This design was run with a modified .lib file in place of the original IHP SG13G2 PDK's. Gate delays, capacitances and power were changed (see the excerpt below), so these are not the results of the original IHP SG13G2. The PDK's .lef, .gds and wire RC files are unchanged.

File: src/rtl/framebuffer_stream_writer.sv
// framebuffer_stream_writer: unpacks UART bytes into pixels and writes raster-addressed framebuffer words
module framebuffer_stream_writer #(
    parameter int         H_RES       = 640,
    parameter int         V_RES       = 480,
    parameter int         BPP         = 4,
    parameter int         WORD_W      = 32,
    parameter int         ADDR_W      = 10,
    parameter int         SYNC_EN     = 0,
    parameter logic [7:0] SYNC_BYTE   = 8'hA5,
    parameter int         TIMEOUT_CYC = 0
) (
    input  logic              clk,
    input  logic              reset,
    input  logic [7:0]        data_in,
    input  logic              rx_data_ready,
    output logic [ADDR_W-1:0] addr_x,
    output logic [ADDR_W-1:0] addr_y,
    output logic [WORD_W-1:0] data_out,
    output logic              write,
    output logic              done_recieving,
    output logic              frame_error,
    output logic [7:0]        frame_count
);
    localparam int PPB = 8 / BPP;
    localparam int PPW = WORD_W / BPP;
    localparam int BPW = WORD_W / 8;
    localparam int CNT_W = BPW > 1 ? $clog2(BPW) : 1;
    localparam int TO_W = TIMEOUT_CYC > 1 ? $clog2(TIMEOUT_CYC) : 1;
    localparam logic [CNT_W-1:0]  CNT_LAST = CNT_W'(BPW - 1);
    localparam logic [TO_W-1:0]   TO_LAST  = TO_W'(TIMEOUT_CYC > 0 ? TIMEOUT_CYC - 1 : 0);
    localparam logic [ADDR_W-1:0] X_LAST   = ADDR_W'(H_RES - PPW);
    localparam logic [ADDR_W-1:0] Y_LAST   = ADDR_W'(V_RES - 1);
    localparam logic [ADDR_W-1:0] X_STEP   = ADDR_W'(PPW);

    typedef enum logic [1:0] {S_WAIT_SYNC, S_RECV, S_DONE} state_t;
    localparam state_t S_IDLE = SYNC_EN != 0 ? S_WAIT_SYNC : S_RECV;

    state_t            state_q, state_d;
    logic [CNT_W-1:0]  byte_cnt_q, byte_cnt_d;
    logic [TO_W-1:0]   to_cnt_q, to_cnt_d;
    logic              started_q, started_d;
    logic [WORD_W-1:0] sr_q, sr_d;
    logic [ADDR_W-1:0] x_q, x_d, y_q, y_d;
    logic [ADDR_W-1:0] addr_x_q, addr_x_d, addr_y_q, addr_y_d;
    logic [WORD_W-1:0] data_out_q, data_out_d;
    logic              write_q, write_d, done_q, done_d, frame_error_q, frame_error_d;
    logic [7:0]        frame_count_q, frame_count_d;
    logic [7:0]        rev;
    logic              pack, sync_hit;

    always_comb begin
        rev = '0;
        // first (most significant) pixel of the byte lands at the lowest pixel slot
        for (int j = 0; j < PPB; j++) rev[j*BPP +: BPP] = data_in[8-(j+1)*BPP +: BPP];
        pack = rx_data_ready && (state_q == S_RECV || (state_q == S_DONE && SYNC_EN == 0));
        sync_hit = rx_data_ready && state_q != S_RECV && SYNC_EN != 0 && data_in == SYNC_BYTE;
        state_d = state_q;
        byte_cnt_d = byte_cnt_q;
        to_cnt_d = to_cnt_q;
        started_d = started_q;
        sr_d = sr_q;
        x_d = x_q;
        y_d = y_q;
        addr_x_d = addr_x_q;
        addr_y_d = addr_y_q;
        data_out_d = data_out_q;
        write_d = 1'b0;
        done_d = done_q;
        frame_error_d = 1'b0;
        frame_count_d = frame_count_q;
        if (sync_hit) begin
            state_d = S_RECV;
            done_d = 1'b0;
        end
        if (pack) begin
            state_d = S_RECV;
            done_d = 1'b0;
            started_d = 1'b1;
            to_cnt_d = '0;
            sr_d[{byte_cnt_q, 3'b000} +: 8] = rev;
            byte_cnt_d = byte_cnt_q + 1'b1;
            if (byte_cnt_q == CNT_LAST) begin
                byte_cnt_d = '0;
                write_d = 1'b1;
                data_out_d = sr_d;
                addr_x_d = x_q;
                addr_y_d = y_q;
                x_d = x_q + X_STEP;
                if (x_q == X_LAST) begin
                    x_d = '0;
                    y_d = y_q + 1'b1;
                    if (y_q == Y_LAST) begin
                        y_d = '0;
                        frame_count_d = frame_count_q + 8'd1;
                        done_d = 1'b1;
                        started_d = 1'b0;
                        state_d = S_DONE;
                    end
                end
            end
        end else if (TIMEOUT_CYC != 0 && state_q == S_RECV && started_q) begin
            to_cnt_d = to_cnt_q + 1'b1;
            if (to_cnt_q == TO_LAST) begin
                to_cnt_d = '0;
                byte_cnt_d = '0;
                started_d = 1'b0;
                x_d = '0;
                y_d = '0;
                frame_error_d = 1'b1;
                state_d = S_IDLE;
            end
        end
    end

    always_ff @(posedge clk) begin
        if (reset) begin
            state_q <= S_IDLE;
            byte_cnt_q <= '0;
            to_cnt_q <= '0;
            started_q <= 1'b0;
            sr_q <= '0;
            x_q <= '0;
            y_q <= '0;
            addr_x_q <= '0;
            addr_y_q <= '0;
            data_out_q <= '0;
            write_q <= 1'b0;
            done_q <= 1'b0;
            frame_error_q <= 1'b0;
            frame_count_q <= '0;
        end else begin
            state_q <= state_d;
            byte_cnt_q <= byte_cnt_d;
            to_cnt_q <= to_cnt_d;
            started_q <= started_d;
            sr_q <= sr_d;
            x_q <= x_d;
            y_q <= y_d;
            addr_x_q <= addr_x_d;
            addr_y_q <= addr_y_d;
            data_out_q <= data_out_d;
            write_q <= write_d;
            done_q <= done_d;
            frame_error_q <= frame_error_d;
            frame_count_q <= frame_count_d;
        end
    end

    assign addr_x = addr_x_q;
    assign addr_y = addr_y_q;
    assign data_out = data_out_q;
    assign write = write_q;
    assign done_recieving = done_q;
    assign frame_error = frame_error_q;
    assign frame_count = frame_count_q;
endmodule

File: config.mk
export PLATFORM = ihp-sg13g2
export DESIGN_NAME = framebuffer_stream_writer
export DESIGN_NICKNAME = d
export VERILOG_FILES = /design/src/rtl/framebuffer_stream_writer.sv
export SDC_FILE = /design/constraint.sdc
export NUM_CORES = 1
export LEC_CHECK = 0
export ABC_AREA = 1
export BUFFER_PORTS_ARGS = -buffer_cell sg13g2_buf_2
export CORE_UTILIZATION = 35
export CTS_BUF_LIST = sg13g2_buf_8 sg13g2_buf_16
export CTS_CLUSTER_SIZE = 8
export DETAILED_ROUTE_END_ITERATION = 12
export LIB_FILES = /design/modified/sg13g2_stdcell_typ_1p20V_25C.lib
export SYNTH_ARGS = -nofsm -noshare
export SYNTH_HDL_FRONTEND = slang
export SYNTH_SLANG_ARGS = --single-unit
File: constraint.sdc
create_clock -name clk -period 0.8 [get_ports clk]
set_input_delay 0.04 -clock clk [delete_from_list [all_inputs] [get_ports clk]]
set_output_delay 0.04 -clock clk [all_outputs]
set_load 0.02 [all_outputs]
File: ihp-sg13g2_excerpts/config.mk
# From ihp-sg13g2/config.mk (excerpt)
# A value set with ?= is a default, which the design's own settings replace.
export DONT_USE_CELLS += \
sg13g2_lgcp_1 \
sg13g2_sighold \
sg13g2_slgcp_1 \
sg13g2_dfrbp_2
export IO_PLACER_V ?= Metal2
export IO_PLACER_H ?= Metal3
export CORE_MARGIN ?= 17.5
export PLACE_DENSITY ?= 0.65
export MIN_ROUTING_LAYER    ?= Metal2
export MAX_ROUTING_LAYER    ?= Metal5
File: ihp-sg13g2_excerpts/tech.lef
# From ihp-sg13g2/lef/sg13g2_tech.lef (excerpt)
LAYER Metal2
  TYPE ROUTING ;
  DIRECTION VERTICAL ;
  PITCH 0.48 ;
  WIDTH 0.20 ;
END Metal2
LAYER Metal3
  TYPE ROUTING ;
  DIRECTION HORIZONTAL ;
  PITCH 0.42 ;
  WIDTH 0.20 ;
END Metal3
LAYER Metal4
  TYPE ROUTING ;
  DIRECTION VERTICAL ;
  PITCH 0.48 ;
  WIDTH 0.20 ;
END Metal4
LAYER Metal5
  TYPE ROUTING ;
  DIRECTION HORIZONTAL ;
  PITCH 0.42 ;
  WIDTH 0.20 ;
END Metal5
# From ihp-sg13g2/lef/sg13g2_stdcell.lef (excerpt)
SITE CoreSite
  CLASS CORE ;
  SIZE 0.48 BY 3.78 ;
END CoreSite
File: ihp-sg13g2_excerpts/setRC.tcl
# From ihp-sg13g2/setRC.tcl (excerpt)
# kohm/um and pF/um, for estimates until the routed wires are extracted.
set_layer_rc -layer Metal2 -resistance 2.53519E-03 -capacitance 1.69121E-04
set_layer_rc -layer Metal3 -resistance 1.54329E-03 -capacitance 1.82832E-04
set_layer_rc -layer Metal4 -resistance 6.31424E-04 -capacitance 1.66454E-04
set_layer_rc -layer Metal5 -resistance 6.84051E-04 -capacitance 8.57431E-05
set_wire_rc -signal -resistance 2.07259E-03 -capacitance 1.73072E-04
set_wire_rc -clock -resistance 2.48603E-03 -capacitance 1.44812E-04
File: ihp-sg13g2_excerpts/modified/cells.lib
/* modified .lib: these are not the original PDK's values */
/* Excerpt of the modified library that the flow read. It holds, for a selection of cell families,
   the type with the most total area after synthesis of the first run. Some cells of the worst setup
   path after layout of the first run are included. Delay tables are given for some arcs of that
   path, cut to the rows and columns near its slews and loads. Where several tables fit an arc's
   edges, the slowest sets its delay; tables that set no delay on this path are left out. Further
   tables are examples, with their first few index points only. Other cells, attributes and tables
   are omitted. */
/* /design/modified/sg13g2_stdcell_typ_1p20V_25C.lib (modified) */
library (sg13g2_stdcell_typ_1p20V_25C) {
  delay_model : table_lookup;
  capacitive_load_unit (1,pf);
  leakage_power_unit : "1pW";
  time_unit : "1ns";
  voltage_unit : "1V";
  nom_voltage : 1.2;
  power_lut_template (POWER_7x7ds1) {
    variable_1 : input_transition_time;
    variable_2 : total_output_net_capacitance;
  }
  lu_table_template (TIMING_DELAY_7x7ds1) {
    variable_1 : input_net_transition;
    variable_2 : total_output_net_capacitance;
  }
  power_lut_template (passive_POWER_7x1ds1) {
    variable_1 : input_transition_time;
  }
  cell (sg13g2_a21oi_1) {
    area : 9.072;
    cell_leakage_power : 43.5013;
    pin (Y) {
      direction : "output";
      function : "!((A1*A2)+B1)";
      timing () {
        related_pin : "B1";
        timing_sense : negative_unate;
        timing_type : combinational;
        when : "(A1 * !A2)";
        cell_rise (TIMING_DELAY_7x7ds1) {
          index_1 ("0.0186, 0.0966");
          index_2 ("0.001, 0.0234");
          values ( \
            "0.0305337, 0.122739", \
            "0.0493172, 0.147052" \
          );
        }
      }
    }
    pin (A1) {
      direction : "input";
      capacitance : 0.00397837;
    }
    pin (A2) {
      direction : "input";
      capacitance : 0.00402533;
    }
    pin (B1) {
      direction : "input";
      capacitance : 0.00379934;
    }
  }
  cell (sg13g2_and2_1) {
    area : 9.072;
    cell_leakage_power : 89.4465;
    pin (X) {
      direction : "output";
      function : "(A*B)";
      timing () {
        related_pin : "A";
        timing_sense : positive_unate;
        timing_type : combinational;
        cell_rise (TIMING_DELAY_7x7ds1) {
          index_1 ("0.0186, 0.0966, 0.174");
          index_2 ("0.001, 0.0234");
          values ( \
            "0.0464082, 0.0945574", \
            "0.068941, 0.117772", \
            "0.0837277, 0.133136" \
          );
        }
      }
    }
    pin (A) {
      direction : "input";
      capacitance : 0.0032799;
    }
    pin (B) {
      direction : "input";
      capacitance : 0.00327159;
    }
  }
  cell (sg13g2_buf_1) {
    area : 7.2576;
    cell_leakage_power : 57.3648;
    pin (X) {
      direction : "output";
      function : "A";
      timing () {
        related_pin : "A";
        timing_sense : positive_unate;
        timing_type : combinational;
        cell_rise (TIMING_DELAY_7x7ds1) {
          index_1 ("0.0186, 0.0966");
          index_2 ("0.0234, 0.039, 0.0648");
          values ( \
            "0.0853331, 0.117579, 0.170806", \
            "0.110429, 0.142727, 0.195871" \
          );
        }
      }
    }
    pin (A) {
      direction : "input";
      capacitance : 0.00215022;
    }
  }
  cell (sg13g2_buf_2) {
    area : 9.072;
    pin (X) {
      direction : "output";
      function : "A";
      timing () {
        related_pin : "A";
        timing_sense : positive_unate;
        timing_type : combinational;
        cell_rise (TIMING_DELAY_7x7ds1) {
          index_1 ("0.0966, 0.174, 0.3294");
          index_2 ("0.001, 0.0468");
          values ( \
            "0.0691962, 0.121895", \
            "0.0871224, 0.140917", \
            "0.113066, 0.169991" \
          );
        }
        cell_fall (TIMING_DELAY_7x7ds1) {
          index_1 ("0.0186, 0.0966, 0.174");
          index_2 ("0.001, 0.0468, 0.078");
          values ( \
            "0.0451753, 0.0907003, 0.116702", \
            "0.0720232, 0.11851, 0.144575", \
            "0.0896747, 0.137571, 0.163749" \
          );
        }
      }
    }
    pin (A) {
      direction : "input";
      capacitance : 0.0024883;
    }
  }
  cell (sg13g2_dfrbpq_1) {
    area : 48.9888;
    cell_leakage_power : 229.732;
    pin (Q) {
      direction : "output";
      function : "IQ";
      timing () {
        related_pin : "CLK";
        timing_sense : non_unate;
        timing_type : rising_edge;
        cell_rise (TIMING_DELAY_7x7ds1) {
          index_1 ("0.0186, 0.0966");
          index_2 ("0.001, 0.0234, 0.039");
          values ( \
            "0.0937872, 0.132934, 0.158923", \
            "0.11633, 0.155821, 0.18188" \
          );
        }
      }
    }
    pin (CLK) {
      direction : "input";
      capacitance : 0.0034898;
      internal_power () {
        rise_power (passive_POWER_7x1ds1) {
          index_1 ("0.0186, 0.0966, 0.174");
          values ( \
            "0.0130352, 0.0125794, 0.0126105" \
          );
        }
      }
    }
    pin (D) {
      direction : "input";
      capacitance : 0.00178872;
    }
    pin (RESET_B) {
      direction : "input";
      capacitance : 0.00640919;
    }
    ff (IQ,IQN) {
      clear : "RESET_B'";
      clocked_on : "CLK";
      next_state : "D";
    }
  }
  cell (sg13g2_dlygate4sd3_1) {
    area : 16.3296;
    pin (X) {
      direction : "output";
      function : "A";
      timing () {
        related_pin : "A";
        timing_sense : positive_unate;
        timing_type : combinational;
        cell_fall (TIMING_DELAY_7x7ds1) {
          index_1 ("0.0186, 0.0966");
          index_2 ("0.001, 0.0234");
          values ( \
            "0.265608, 0.323418", \
            "0.297536, 0.355328" \
          );
        }
      }
    }
    pin (A) {
      direction : "input";
      capacitance : 0.00142666;
    }
  }
  cell (sg13g2_inv_1) {
    area : 5.4432;
    cell_leakage_power : 27.0914;
    pin (Y) {
      direction : "output";
      function : "!(A)";
      timing () {
        related_pin : "A";
        timing_sense : negative_unate;
        timing_type : combinational;
        cell_rise (TIMING_DELAY_7x7ds1) {
          index_1 ("0.0186, 0.0966");
          index_2 ("0.0234, 0.039");
          values ( \
            "0.0806521, 0.12173", \
            "0.12101, 0.163725" \
          );
        }
      }
    }
    pin (A) {
      direction : "input";
      capacitance : 0.00301082;
    }
  }
  cell (sg13g2_nand2_1) {
    area : 7.2576;
    cell_leakage_power : 49.5598;
    pin (Y) {
      direction : "output";
      function : "!(A*B)";
      timing () {
        related_pin : "A";
        timing_sense : negative_unate;
        timing_type : combinational;
        cell_rise (TIMING_DELAY_7x7ds1) {
          index_1 ("0.0186, 0.0966");
          index_2 ("0.001, 0.0234, 0.039");
          values ( \
            "0.0147667, 0.0564592, 0.0845624", \
            "0.0284086, 0.0841834, 0.113289" \
          );
        }
      }
      internal_power () {
        related_pin : "B";
        rise_power (POWER_7x7ds1) {
          index_1 ("0.0186, 0.0966, 0.174");
          index_2 ("0.001, 0.0234");
          values ( \
            "0.00314577, 0.0033837", \
            "0.00289975, 0.00316417", \
            "0.00308737, 0.00306472" \
          );
        }
      }
    }
    pin (A) {
      direction : "input";
      capacitance : 0.00354969;
    }
    pin (B) {
      direction : "input";
      capacitance : 0.00366309;
    }
  }
  cell (sg13g2_nor2_1) {
    area : 7.2576;
    cell_leakage_power : 37.3156;
    pin (Y) {
      direction : "output";
      function : "!(A+B)";
      timing () {
        related_pin : "A";
        timing_sense : negative_unate;
        timing_type : combinational;
        cell_rise (TIMING_DELAY_7x7ds1) {
          index_1 ("0.0186, 0.0966, 0.174");
          index_2 ("0.001, 0.0234");
          values ( \
            "0.0318804, 0.131417", \
            "0.0498641, 0.15507", \
            "0.0596357, 0.175709" \
          );
        }
      }
    }
    pin (A) {
      direction : "input";
      capacitance : 0.00410492;
    }
    pin (B) {
      direction : "input";
      capacitance : 0.00394073;
    }
  }
  cell (sg13g2_o21ai_1) {
    area : 9.072;
    cell_leakage_power : 68.3856;
    pin (Y) {
      direction : "output";
      function : "!((A1+A2)*B1)";
      timing () {
        related_pin : "B1";
        timing_sense : negative_unate;
        timing_type : combinational;
        when : "(!A1 * A2)";
        cell_fall (TIMING_DELAY_7x7ds1) {
          index_1 ("0.0186, 0.0966");
          index_2 ("0.001, 0.0234");
          values ( \
            "0.0216781, 0.0890489", \
            "0.0364363, 0.117083" \
          );
        }
      }
      internal_power () {
        related_pin : "B1";
        rise_power (POWER_7x7ds1) {
          index_1 ("0.0186, 0.0966, 0.174");
          index_2 ("0.001, 0.0234");
          values ( \
            "0.00271004, 0.00353186", \
            "0.00246462, 0.00315416", \
            "0.00270189, 0.00292268" \
          );
        }
      }
    }
    pin (A1) {
      direction : "input";
      capacitance : 0.0032704;
    }
    pin (A2) {
      direction : "input";
      capacitance : 0.00324038;
    }
    pin (B1) {
      direction : "input";
      capacitance : 0.00311334;
    }
  }
  cell (sg13g2_tiehi) {
    area : 7.2576;
    cell_leakage_power : 38.9043;
    pin (L_HI) {
      direction : "output";
      function : "1";
    }
  }
  cell (sg13g2_xor2_1) {
    area : 14.5152;
    cell_leakage_power : 134.916;
    pin (X) {
      direction : "output";
      function : "(A^B)";
      timing () {
        related_pin : "A";
        timing_sense : non_unate;
        timing_type : combinational;
        cell_rise (TIMING_DELAY_7x7ds1) {
          index_1 ("0.0186, 0.0966, 0.174");
          index_2 ("0.001, 0.0234, 0.039");
          values ( \
            "0.038172, 0.123934, 0.182671", \
            "0.0567707, 0.145449, 0.204378", \
            "0.0681525, 0.16356, 0.222982" \
          );
        }
      }
    }
    pin (A) {
      direction : "input";
      capacitance : 0.00729649;
    }
    pin (B) {
      direction : "input";
      capacitance : 0.00652222;
    }
  }
}
# results with the modified .lib
; ---- Word-level counts from Yosys, hierarchy flattened
; Index checks and enable logic that the tools add are counted.
[word_totals]
ff_bits = 118
latch_bits = 0
mem_count = 0
in_bits = 11
mem_bits_rw = 0
rom_bits = 0
output_inout_bits = 63
[op_classes]
order_cmp = 0
div_mod_pow = 0
addsub = 5
n_mux = 11
n_eq_ne = 5
n_shift = 2
multipliers = 0
reduce_logical = 6
n_bitwise = 1
[ops]
columns = cell, n
row1 = $bwmux W32, 1
row2 = $shift A8 B7 Y32 const A, 1
row3 = $shiftx A8 B7 Y32, 1
row4 = $mux W10, 2
row5 = $add A10 B1 Y10 const B, 1
row6 = $add A10 B4 Y10 const B, 1
row7 = $eq A10 B10 Y1 const B, 1
row8 = $eq A10 B9 Y1 const B, 1
row9 = $add A8 B1 Y8 const B, 1
row10 = $mux W2, 4
row11 = $neg A5 Y7, 1
row12 = $eq A2 B2 Y1 const B, 2
row13 = $mux W1, 4
row14 = $reduce_and A4 Y1, 1
row15 = $reduce_and A3 Y1, 1
row16 = $add A2 B1 Y2 const B, 1
row17 = $eq A2 B1 Y1 const B, 1
row18 = $reduce_and A2 Y1, 1
row19 = $reduce_or A2 Y1, 1
row20 = $logic_and A1 B1 Y1, 1
row21 = $logic_or A1 B1 Y1, 1
row22 = $not A1 Y1, 1

; ---- Logic depth before layout (Yosys ltp)
; Gate-level depths: netlist of the first run.
[depth]
depth_word = 5
depth_mapped = 11

; ---- Least setup slack after synthesis of the first run
; No wires, ideal clock.
[synth_path]
path_kind = register to register
start = reg state_q[1]
end = reg y_q[2]
slack_ns = 0.088
arrival_time_ns = 0.643
synth_period_minus_slack_ns = 0.712
n_path_buf = 1
setup_time_ns = 0.069
path_stages_with_launch = 8
cell_sequence = dfrbpq_1 xor2_1 nand3_1 buf_4 nor2_2 nand3_1 xnor2_1 and2_1
[synth_via]
elab_chain_len = 4
elab_cells_between_ends = 5
classes_between = eq/ne (2) / reduce/logical (3)
[synth_lines]
columns = element, line
row1 = "start, declared", 38  ; state_t state_q, state_d;
row2 = "start signal, assigned", 132  ; state_q <= state_d;
row3 = $eq A2 B1 Y1 or $eq A2 B2 Y1 (tied branches), 55  ; pack = rx_data_ready && (state_q == S_RECV || (state_q == S_DONE && SYNC_EN == 0));
row4 = $logic_or A1 B1 Y1 (*), 55
row5 = $logic_and A1 B1 Y1 (*), 55
row6 = $reduce_and A3 Y1 (no source line) (*), -
row7 = "end signal, assigned", 138  ; y_q <= y_d;
row8 = "end, declared", 43  ; logic [ADDR_W-1:0] x_q, x_d, y_q, y_d;
; Every way passes the cells marked *; elsewhere a longest branch is shown, timed or not.
; A chain may end at the register's enable or synchronous reset.

; ---- Use of the excerpt's cells after synthesis of the first run
[synth_cells_by_type]
columns = lib_cell, n, area_um2
row1 = dfrbpq_1, 103, 5045.8
row2 = o21ai_1, 102, 925.3
row3 = nand2_1, 110, 798.3
row4 = inv_1, 93, 506.2
row5 = a21oi_1, 40, 362.9
row6 = buf_1, 22, 159.7
row7 = nor2_1, 19, 137.9
row8 = xor2_1, 6, 87.1
row9 = buf_2, 9, 81.6
row10 = and2_1, 5, 45.4
row11 = tiehi, 1, 7.3
row12 = other types (17), 50, 531.6
row13 = all cells, 560, 8689.1

; ---- Cell delays on the worst setup path of the routed design of the first run
; Loads are pin plus wire capacitance. Wire resistance can move a delay away from a plain table lookup.
[layout_path_start]
path_kind = input to register
port_arrival_ns = 0.0400
[layout_arcs]
columns = lib_cell, pins, edges, input_wire_delay_ns, input_transition_ns, output_load_pF, cell_delay_ns, out_arrival_ns
row1 = dlygate4sd3_1, A to X, fall to fall, 0.0000, 0.0000, 0.0031, 0.2634, 0.3034
row2 = buf_2, A to X, fall to fall, 0.0000, 0.0275, 0.0368, 0.0832, 0.3866
row3 = inv_1, A to Y, fall to rise, 0.0012, 0.0510, 0.0365, 0.1322, 0.5201
row4 = buf_2, A to X, rise to rise, 0.0002, 0.1459, 0.0430, 0.1292, 0.6496
row5 = buf_1, A to X, rise to rise, 0.0002, 0.0725, 0.0265, 0.1089, 0.7586
row6 = o21ai_1, B1 to Y, rise to fall, 0.0002, 0.0844, 0.0067, 0.0540, 0.8129
row7 = a21oi_1, B1 to Y, fall to rise, 0.0001, 0.0472, 0.0059, 0.0581, 0.8711
[layout_path_end]
arrival_time_ns = 0.8712
required_ns = 0.9265
slack_ns = 0.0553

# results with the modified .lib
==> flow_summary_export.csv, run 1 <==
group,metric,value,unit
power,switching_power,2036,uW
detailed_routing,dr.pass1.iters,4,
sta,setup_viol,0,
floorplan,start_util,0.3572,
synthesis,synth_cell_types,28,
detailed_routing,drc,0,
power,p_total,14100,uW
synthesis,ys_warn_count,1,
worst_hold_path,hp-class,"input pin to flip-flop",
setup_path,r2r_end,"y_q[2]",
power,comb_power_share,0.043,
run_status,status,"complete, but fails checks",
detailed_routing,via_per_inst,4.874,
worst_hold_path,hold_depth,3,
setup_path,required,0.93,ns
power,p_clk_frac,0.360,
clock_network,cts_tree,"done",
clock_network,clock_latency,0.21,ns
floorplan,die_y,192.6,um
run,maxCapViolCount,0,
power,sw_frac_of_total,0.1444,
floorplan,die_x,192.6,um
setup_path,critical-path-max-stage-delay,0.26,ns
setup_path,crit_top_cell,"buf_2",
clock_network,clockBufferDepth,2,
sta,hold_viol,0,
clock_network,clkTransAtPathRegs,0.02,ns
sta,final.period_utilization,0.9309,
worst_hold_path,hold_start,"data_in[2]",
sta,rsz0062_at_grt,"true",
setup_path,reg2reg_from,"state_q[0]",
floorplan,n_tap_cell,0,
synthesis,synth_seq_cells,103,
setup_path,critical_path_buf_inv_count,5,
grt,gr-total-overflow,0,
setup_path,r2r_slack,0.07,ns
floorplan,row_count,41,
detailed_routing,drtAntennaViolNets,0,
sta,drv_fanout,1,
clock_network,cts_sinks,103,
grt,grt_start_max_net_pins,17,
worst_hold_path,hold_end,"data_out[30]",
setup_path,arrival,0.87,ns
clock_network,cts_root_buf,"buf_8",
cells_and_area,n_antenna_cell,0,
floorplan,io_pins,74,
floorplan,core,24330,um^2
detailed_routing,routed_wl,15580,um
power,power.density,1234,nW/um^2
sta,slew_headroom,0.9309,
setup_path,cp-end-kind,"flip-flop",
grt,grt_pass1_vias,3943,
setup_path,crit_type,"input pin to flip-flop",
power,p_leak,0.5544,uW
setup_path,cp_max_fo,8,
sta,slew_viol_final,0,
placed_design,hpwl,12110,um
clock_network,cts-buffers-inserted,17,
synthesis,seq_area_frac_synth,0.5807,
synthesis,ys.flop_type,"dfrbpq_1",
detailed_routing,drt-wirelength-per-cell,19.42,um
sta,clock_skew,0.007995,ns
cells_and_area,nets,806,
setup_path,crit_chain,"dlygate4sd3_1, buf_2, inv_1, buf_2, buf_1, o21ai_1, a21oi_1",
setup_path,path_delay_family,"buffers and inverters",
detailed_routing,drt_iter0_drc,142,
detailed_routing,num_vias,3909,
setup_path,rr_worst_depth,8,
cells_and_area,final_util,0.4696,
setup_path,cp_slowest_cell,"dlygate4sd3_1",
cells_and_area,drive_above_1_share,0.1683,
grt,antenna_found_initial,0,
placed_design,routabilityCongestion,0.4813,
power,p_int,12060,uW
grt,grt_pass1_wl,24390,um
placed_design,place.port_buffers,69,
grt,track_usage,0.05785,
sta,timing.fmax,1343,MHz
sta,fin_crit,0.7447,ns
cells_and_area,syn_to_final_growth,31.47,%
run_status,violations,"fanout limit",
setup_path,setup.worst_path.start_class,"input pin",
sta,tightest_slew,0.1732,ns
floorplan,dieArea,37080,um^2
synthesis,synthCells,560,
power,p_seq_frac,0.597,
synthesis,netlist_area,8689,um^2
power,ir_drop,30400,uV
clock_network,cts_max_level,4,
synthesis,syn_area_per_cell,15.52,um^2
final cells by class:
cell class	count	area [um^2]
timing repair buffer	145	1428
clock buffer	17	749.3
sequential	103	5046
fill	1474	12900
multi-input combinational	324	2832
inverter	97	542.5
clock inverter	9	48.99
tie	107	776.6
synthesized netlist by cell type (all sizes together), types with 2 or more instances:
library cell / count / share of area
nor3: 8 / 0.0084
inv: 97 / 0.062
nand3b: 2 / 0.0029
nor2: 23 / 0.021
nand4: 2 / 0.0025
xnor2: 5 / 0.0084
nor2b: 6 / 0.0063
xor2: 6 / 0.010
nand3: 7 / 0.0073
dfrbpq: 103 / 0.58
buf: 34 / 0.034
o21ai: 102 / 0.11
a21oi: 40 / 0.042
nand2: 111 / 0.093
nand2b: 5 / 0.0058
and2: 5 / 0.0052
routing by layer:
metal | vias to the layer above | wire length, um | GRT usage
Metal5 | - | 0 | 0
Metal4 | 0 | 130 | 0
Metal3 | 44 | 7153 | 0.09835
Metal2 | 1662 | 8292 | 0.1366
Metal1 | 2203 | - | -
power by group through the flow:
| stage | clock network [uW] | logic [uW] | registers [uW] |
|---|---|---|---|
| global route | 5380 | 678 | 8420 |
| global placement | 0 | 547 | 8470 |
| detailed placement | 0 | 550 | 8470 |
| floorplan | 0 | 392 | 8470 |
| CTS | 5190 | 582 | 8420 |
| finish | 5080 | 601 | 8420 |
worst register-to-register path, delay by kind of cell (launching register included):
kind,cells,stage delay [ns]
XOR/XNOR,2,0.15
AND/OR/NAND/NOR,4,0.27
flip-flops,1,0.11
buffers and inverters,2,0.14
cell usage in the layout (no fill, tap or decap), types with 7 or more instances in the layout:
master | Yosys | layout
nand2_1 | 110 | 107
dfrbpq_1 | 103 | 103
tiehi | 1 | 103
inv_1 | 93 | 102
o21ai_1 | 102 | 102
buf_2 | 9 | 86
a21oi_1 | 40 | 40
buf_1 | 22 | 37
nor2_1 | 19 | 16
buf_16 | 0 | 16
buf_4 | 2 | 9
dlygate4sd3_1 | 0 | 8
nand3_1 | 7 | 7
nor2_2 | 4 | 7
repair_timing:
action	in CTS	in global routing
hold buffers	8	0
setup endpoints to repair	21	60
setup buffers	0	7
pin swaps	0	3
resized for setup	3	25
hold endpoints to repair	9	0
worst max path at each step:
| stage | startpoint | to | slack, ns | cells past startpoint |
|---|---|---|---|---|
| 4_1_cts | state_q[0] | data_out[10] | 0.02 | 8 |
| 5_1_grt | state_q[0] | data_out[9] | -0.002 | 8 |
| 3_5_place_dp | state_q[1] | data_out[4] | 0.008 | 8 |
| 6_report | reset | sr_q[3] | 0.06 | 7 |
| 2_1_floorplan | state_q[1] | y_q[2] | 0.09 | 7 |
| 3_3_place_gp | state_q[1] | data_out[2] | 0.008 | 8 |
state kept, by name (all words and copies together) (netlist names):
signal	count
addr_x	7
addr_y	10
sr_q	24
frame_count	8
y_q	10
x_q	7
byte_cnt_q	2
data_out	32
state_q	2
write	1
cell families after synthesis:
group | count (synthesis) | synth area share
simple gates | 170 | 0.1539
other cells | 2 | 0.001671
compound gates | 143 | 0.1495
flops | 103 | 0.5807
xor+xnor | 11 | 0.01838
buf+inv | 131 | 0.09585
per-stage QoR:
stage / setup WS [ns] / hold slack [ns] / instances / instance area (um^2) / setup TNS (ns)
global route: -0.002445 / 0.03751 / 802 / 11420 / -0.01057
detailed placement: 0.008164 / 0.1706 / 761 / 10310 / 0
finish: 0.05530 / 0.02778 / 802 / 11420 / 0
global placement: 0.008463 / 0.1701 / 761 / 10310 / 0
floorplan: 0.08779 / 0.1028 / 665 / 9451 / 0
CTS: 0.01576 / 0.01697 / 795 / 11250 / 0
Power figures use the tool's default switching activity.
==> inputs of run 2 (changes only) <==
Settings changed: ABC_AREA 1 to unset, CORE_MARGIN set to 30.
# results with the modified .lib
==> run 2 against run 1 <==
Compared with the run above:
- die area rose by 26%
- non-clock buffer count is 41 higher
- hold slack better by 0.083 ns
- count of clock-buffer cells in the layout unchanged
- the run still ends with fanout limit unresolved
- highest routed layer unchanged
- clock power is 1% higher
==> flow_summary_export.csv, run 2 <==
group,metric,value,unit
setup_path,reg2reg_from,"frame_count[3]",
clock_network,clock_latency,0.21,ns
floorplan,n_tap_cell,0,
sta,tightest_slew,0.1418,ns
synthesis,synth_top_area_frac,0.5904,
sta,timing.fmax,1256,MHz
setup_path,crit_type,"flip-flop to flip-flop",
setup_path,critical_path.endpoint,"frame_count[7]",
clock_network,cts-buffers-inserted,17,
clock_network,clkTransAtPathRegs,0.02,ns
floorplan,die_x,216.3,um
sta,setup_viol,0,
power,p_int,12000,uW
sta,final.period_utilization,0.9952,
synthesis,synthCells,497,
synthesis,seq_area_frac_synth,0.5904,
synthesis,synth_most_common_cell,"nand2_1",
grt,track_usage,0.05027,
synthesis,ys.flop_type,"dfrbpq_1",
clock_network,cts_root_buf,"buf_8",
cells_and_area,multiInputGateArea,3075,um^2
setup_path,r2r_end,"frame_count[7]",
detailed_routing,num_vias,3917,
grt,gr-total-overflow,0,
sta,rsz0062_at_grt,"true",
cells_and_area,n_antenna_cell,0,
placed_design,hpwl,13850,um
grt,antenna_found_initial,0,
detailed_routing,dr.pass1.iters,4,
synthesis,ys_warn_count,1,
placed_design,pre_cts_ws,-0.06549,ns
detailed_routing,drt_iter0_drc,106,
cells_and_area,nets,777,
sta,slew_headroom,0.9434,
power,p_leak,0.5410,uW
power,power.density,1202,nW/um^2
placed_design,place.port_buffers,69,
detailed_routing,drt-wirelength-per-cell,22.22,um
synthesis,syn_area_per_cell,17.19,um^2
floorplan,dieArea,46770,um^2
power,comb_power_share,0.034,
power,ir_drop,33580,uV
worst_hold_path,hp-class,"input pin to flip-flop",
cells_and_area,final_common_cell,"nand2_1",
sta,clock_skew,0.004433,ns
setup_path,critPathLaunch,"frame_count[3]",
cells_and_area,regArea,5051,um^2
grt,grt_start_max_net_pins,17,
clock_network,cts_sinks,103,
floorplan,row_count,41,
setup_path,arrival,0.93,ns
sta,hold_viol,0,
cells_and_area,largest_reg_flops,32,
synthesis,netlist_area,8546,um^2
synthesis,synth_top_cell_by_area,"dfrbpq_1",
power,switching_power,1970,uW
sta,slew_viol_final,0,
power,p_clk_frac,0.367,
run,maxCapViolCount,0,
floorplan,die_y,216.3,um
cells_and_area,nFillCells,1415,
synthesis,synth_commonest_cells,"nand2_1, dfrbpq_1, a21oi_1",
detailed_routing,drtAntennaViolNets,0,
synthesis,synth_area_leaders,"dfrbpq_1, nand2_1, a21oi_1, buf_1, nand4_1",
sta,layout_setup_ws,0.003855,ns
run_status,status,"complete, but fails checks",
floorplan,core,24180,um^2
setup_path,r2r_slack,0.004,ns
detailed_routing,routed_wl,17310,um
floorplan,start_util,0.3535,
detailed_routing,drc,0,
setup_path,cp-end-kind,"flip-flop",
synthesis,synth_cell_types,33,
setup_path,cp_max_fo,4,
sta,fin_crit,0.7961,ns
grt,grt_pass1_vias,4219,
clock_network,clockBufferDepth,2,
synthesis,synth_seq_cells,103,
power,p_seq_frac,0.599,
run_status,violations,"fanout limit",
clock_network,cts_tree,"done",
sta,drv_fanout,1,
setup_path,required,0.94,ns
setup_path,rr_worst_depth,6,
cells_and_area,final_cell_mix,"nand2_1, tiehi, dfrbpq_1",
setup_path,setup.worst_path.start_class,"flip-flop",
cells_and_area,drive_above_1_share,0.1900,
grt,grt_pass1_wl,27550,um
clock_network,cts_max_level,4,
detailed_routing,via_per_inst,5.028,
cells_and_area,syn_to_final_growth,35.99,%
power,sw_frac_of_total,0.1410,
placed_design,routabilityCongestion,0.5373,
cells_and_area,final_util,0.4807,
floorplan,io_pins,74,
[run 2: power groups by stage]
stage | combinational, uW | clock, uW | sequential, uW
after floorplan | 299 | 0 | 8420
after global placement | 410 | 0 | 8420
after detailed placement | 418 | 0 | 8420
after CTS | 455 | 5220 | 8370
after global routing | 520 | 5400 | 8370
final | 473 | 5130 | 8370
[run 2: repair_timing]
action	CTS	global route
hold buffers	9	0
hold endpoints to repair	34	0
pin swaps	9	17
endpoints found under the setup margin	57	77
setup buffers	5	13
gates resized for setup	6	17
[run 2: kinds of logic after synthesis]
group	count (synthesis)	share of synthesized area
flops	103	0.5904
simple gates	224	0.2191
other cells	2	0.001699
mux	2	0.004459
xor+xnor	15	0.02548
compound gates	100	0.1076
buf+inv	51	0.05117
[run 2: layout make-up]
| type | instances | area share |
|---|---|---|
| flip-flops and latches | 103 | 0.4347 |
| multi-input cells | 341 | 0.2646 |
| repair buffers | 186 | 0.1574 |
| tie cells | 107 | 0.06682 |
| clock buffers | 17 | 0.06448 |
| clock inverters | 15 | 0.007026 |
| inverters | 10 | 0.004996 |
[run 2: layer usage]
layer	vias to the layer above	routed length (um)	GRT usage
Metal2	1730	9867	0.1274
Metal1	2164	-	-
Metal3	23	7337	0.07884
Metal4	0	105	0
Metal5	-	0	0
[run 2: metrics by stage]
stage / std cells / hold slack (ns) / instance area, um^2 / setup TNS [ns] / power [uW]
after global placement: 720 / 0.1667 / 10370 / -1.391 / 8830
final: 779 / 0.1107 / 11620 / 0 / 13970
after detailed placement: 720 / 0.1677 / 10370 / -1.465 / 8840
after floorplan: 602 / 0.1068 / 9330 / -0.1054 / 8719
after CTS: 766 / 0.1048 / 11430 / -0.06082 / 14040
after global routing: 779 / 0.1205 / 11620 / -0.7784 / 14290
[run 2: worst min-delay path by stage]
stage,start,endpoint,slack (ns),cells after the start
global placement,reset,addr_y[1],0.17,2
floorplan,data_in[2],sr_q[22],0.11,2
global route,rx_data_ready,byte_cnt_q[1],0.12,4
finish,rx_data_ready,byte_cnt_q[1],0.11,4
CTS,rx_data_ready,byte_cnt_q[1],0.10,4
detailed placement,reset,addr_y[1],0.17,2
[run 2: worst max-delay path: stages, from the launching register on]
cell	delay (ns)
dfrbpq_1	0.13
nand4_1	0.10
nor4_2	0.14
nand4_1	0.09
buf_4	0.07
nor4_2	0.09
mux2_1	0.10
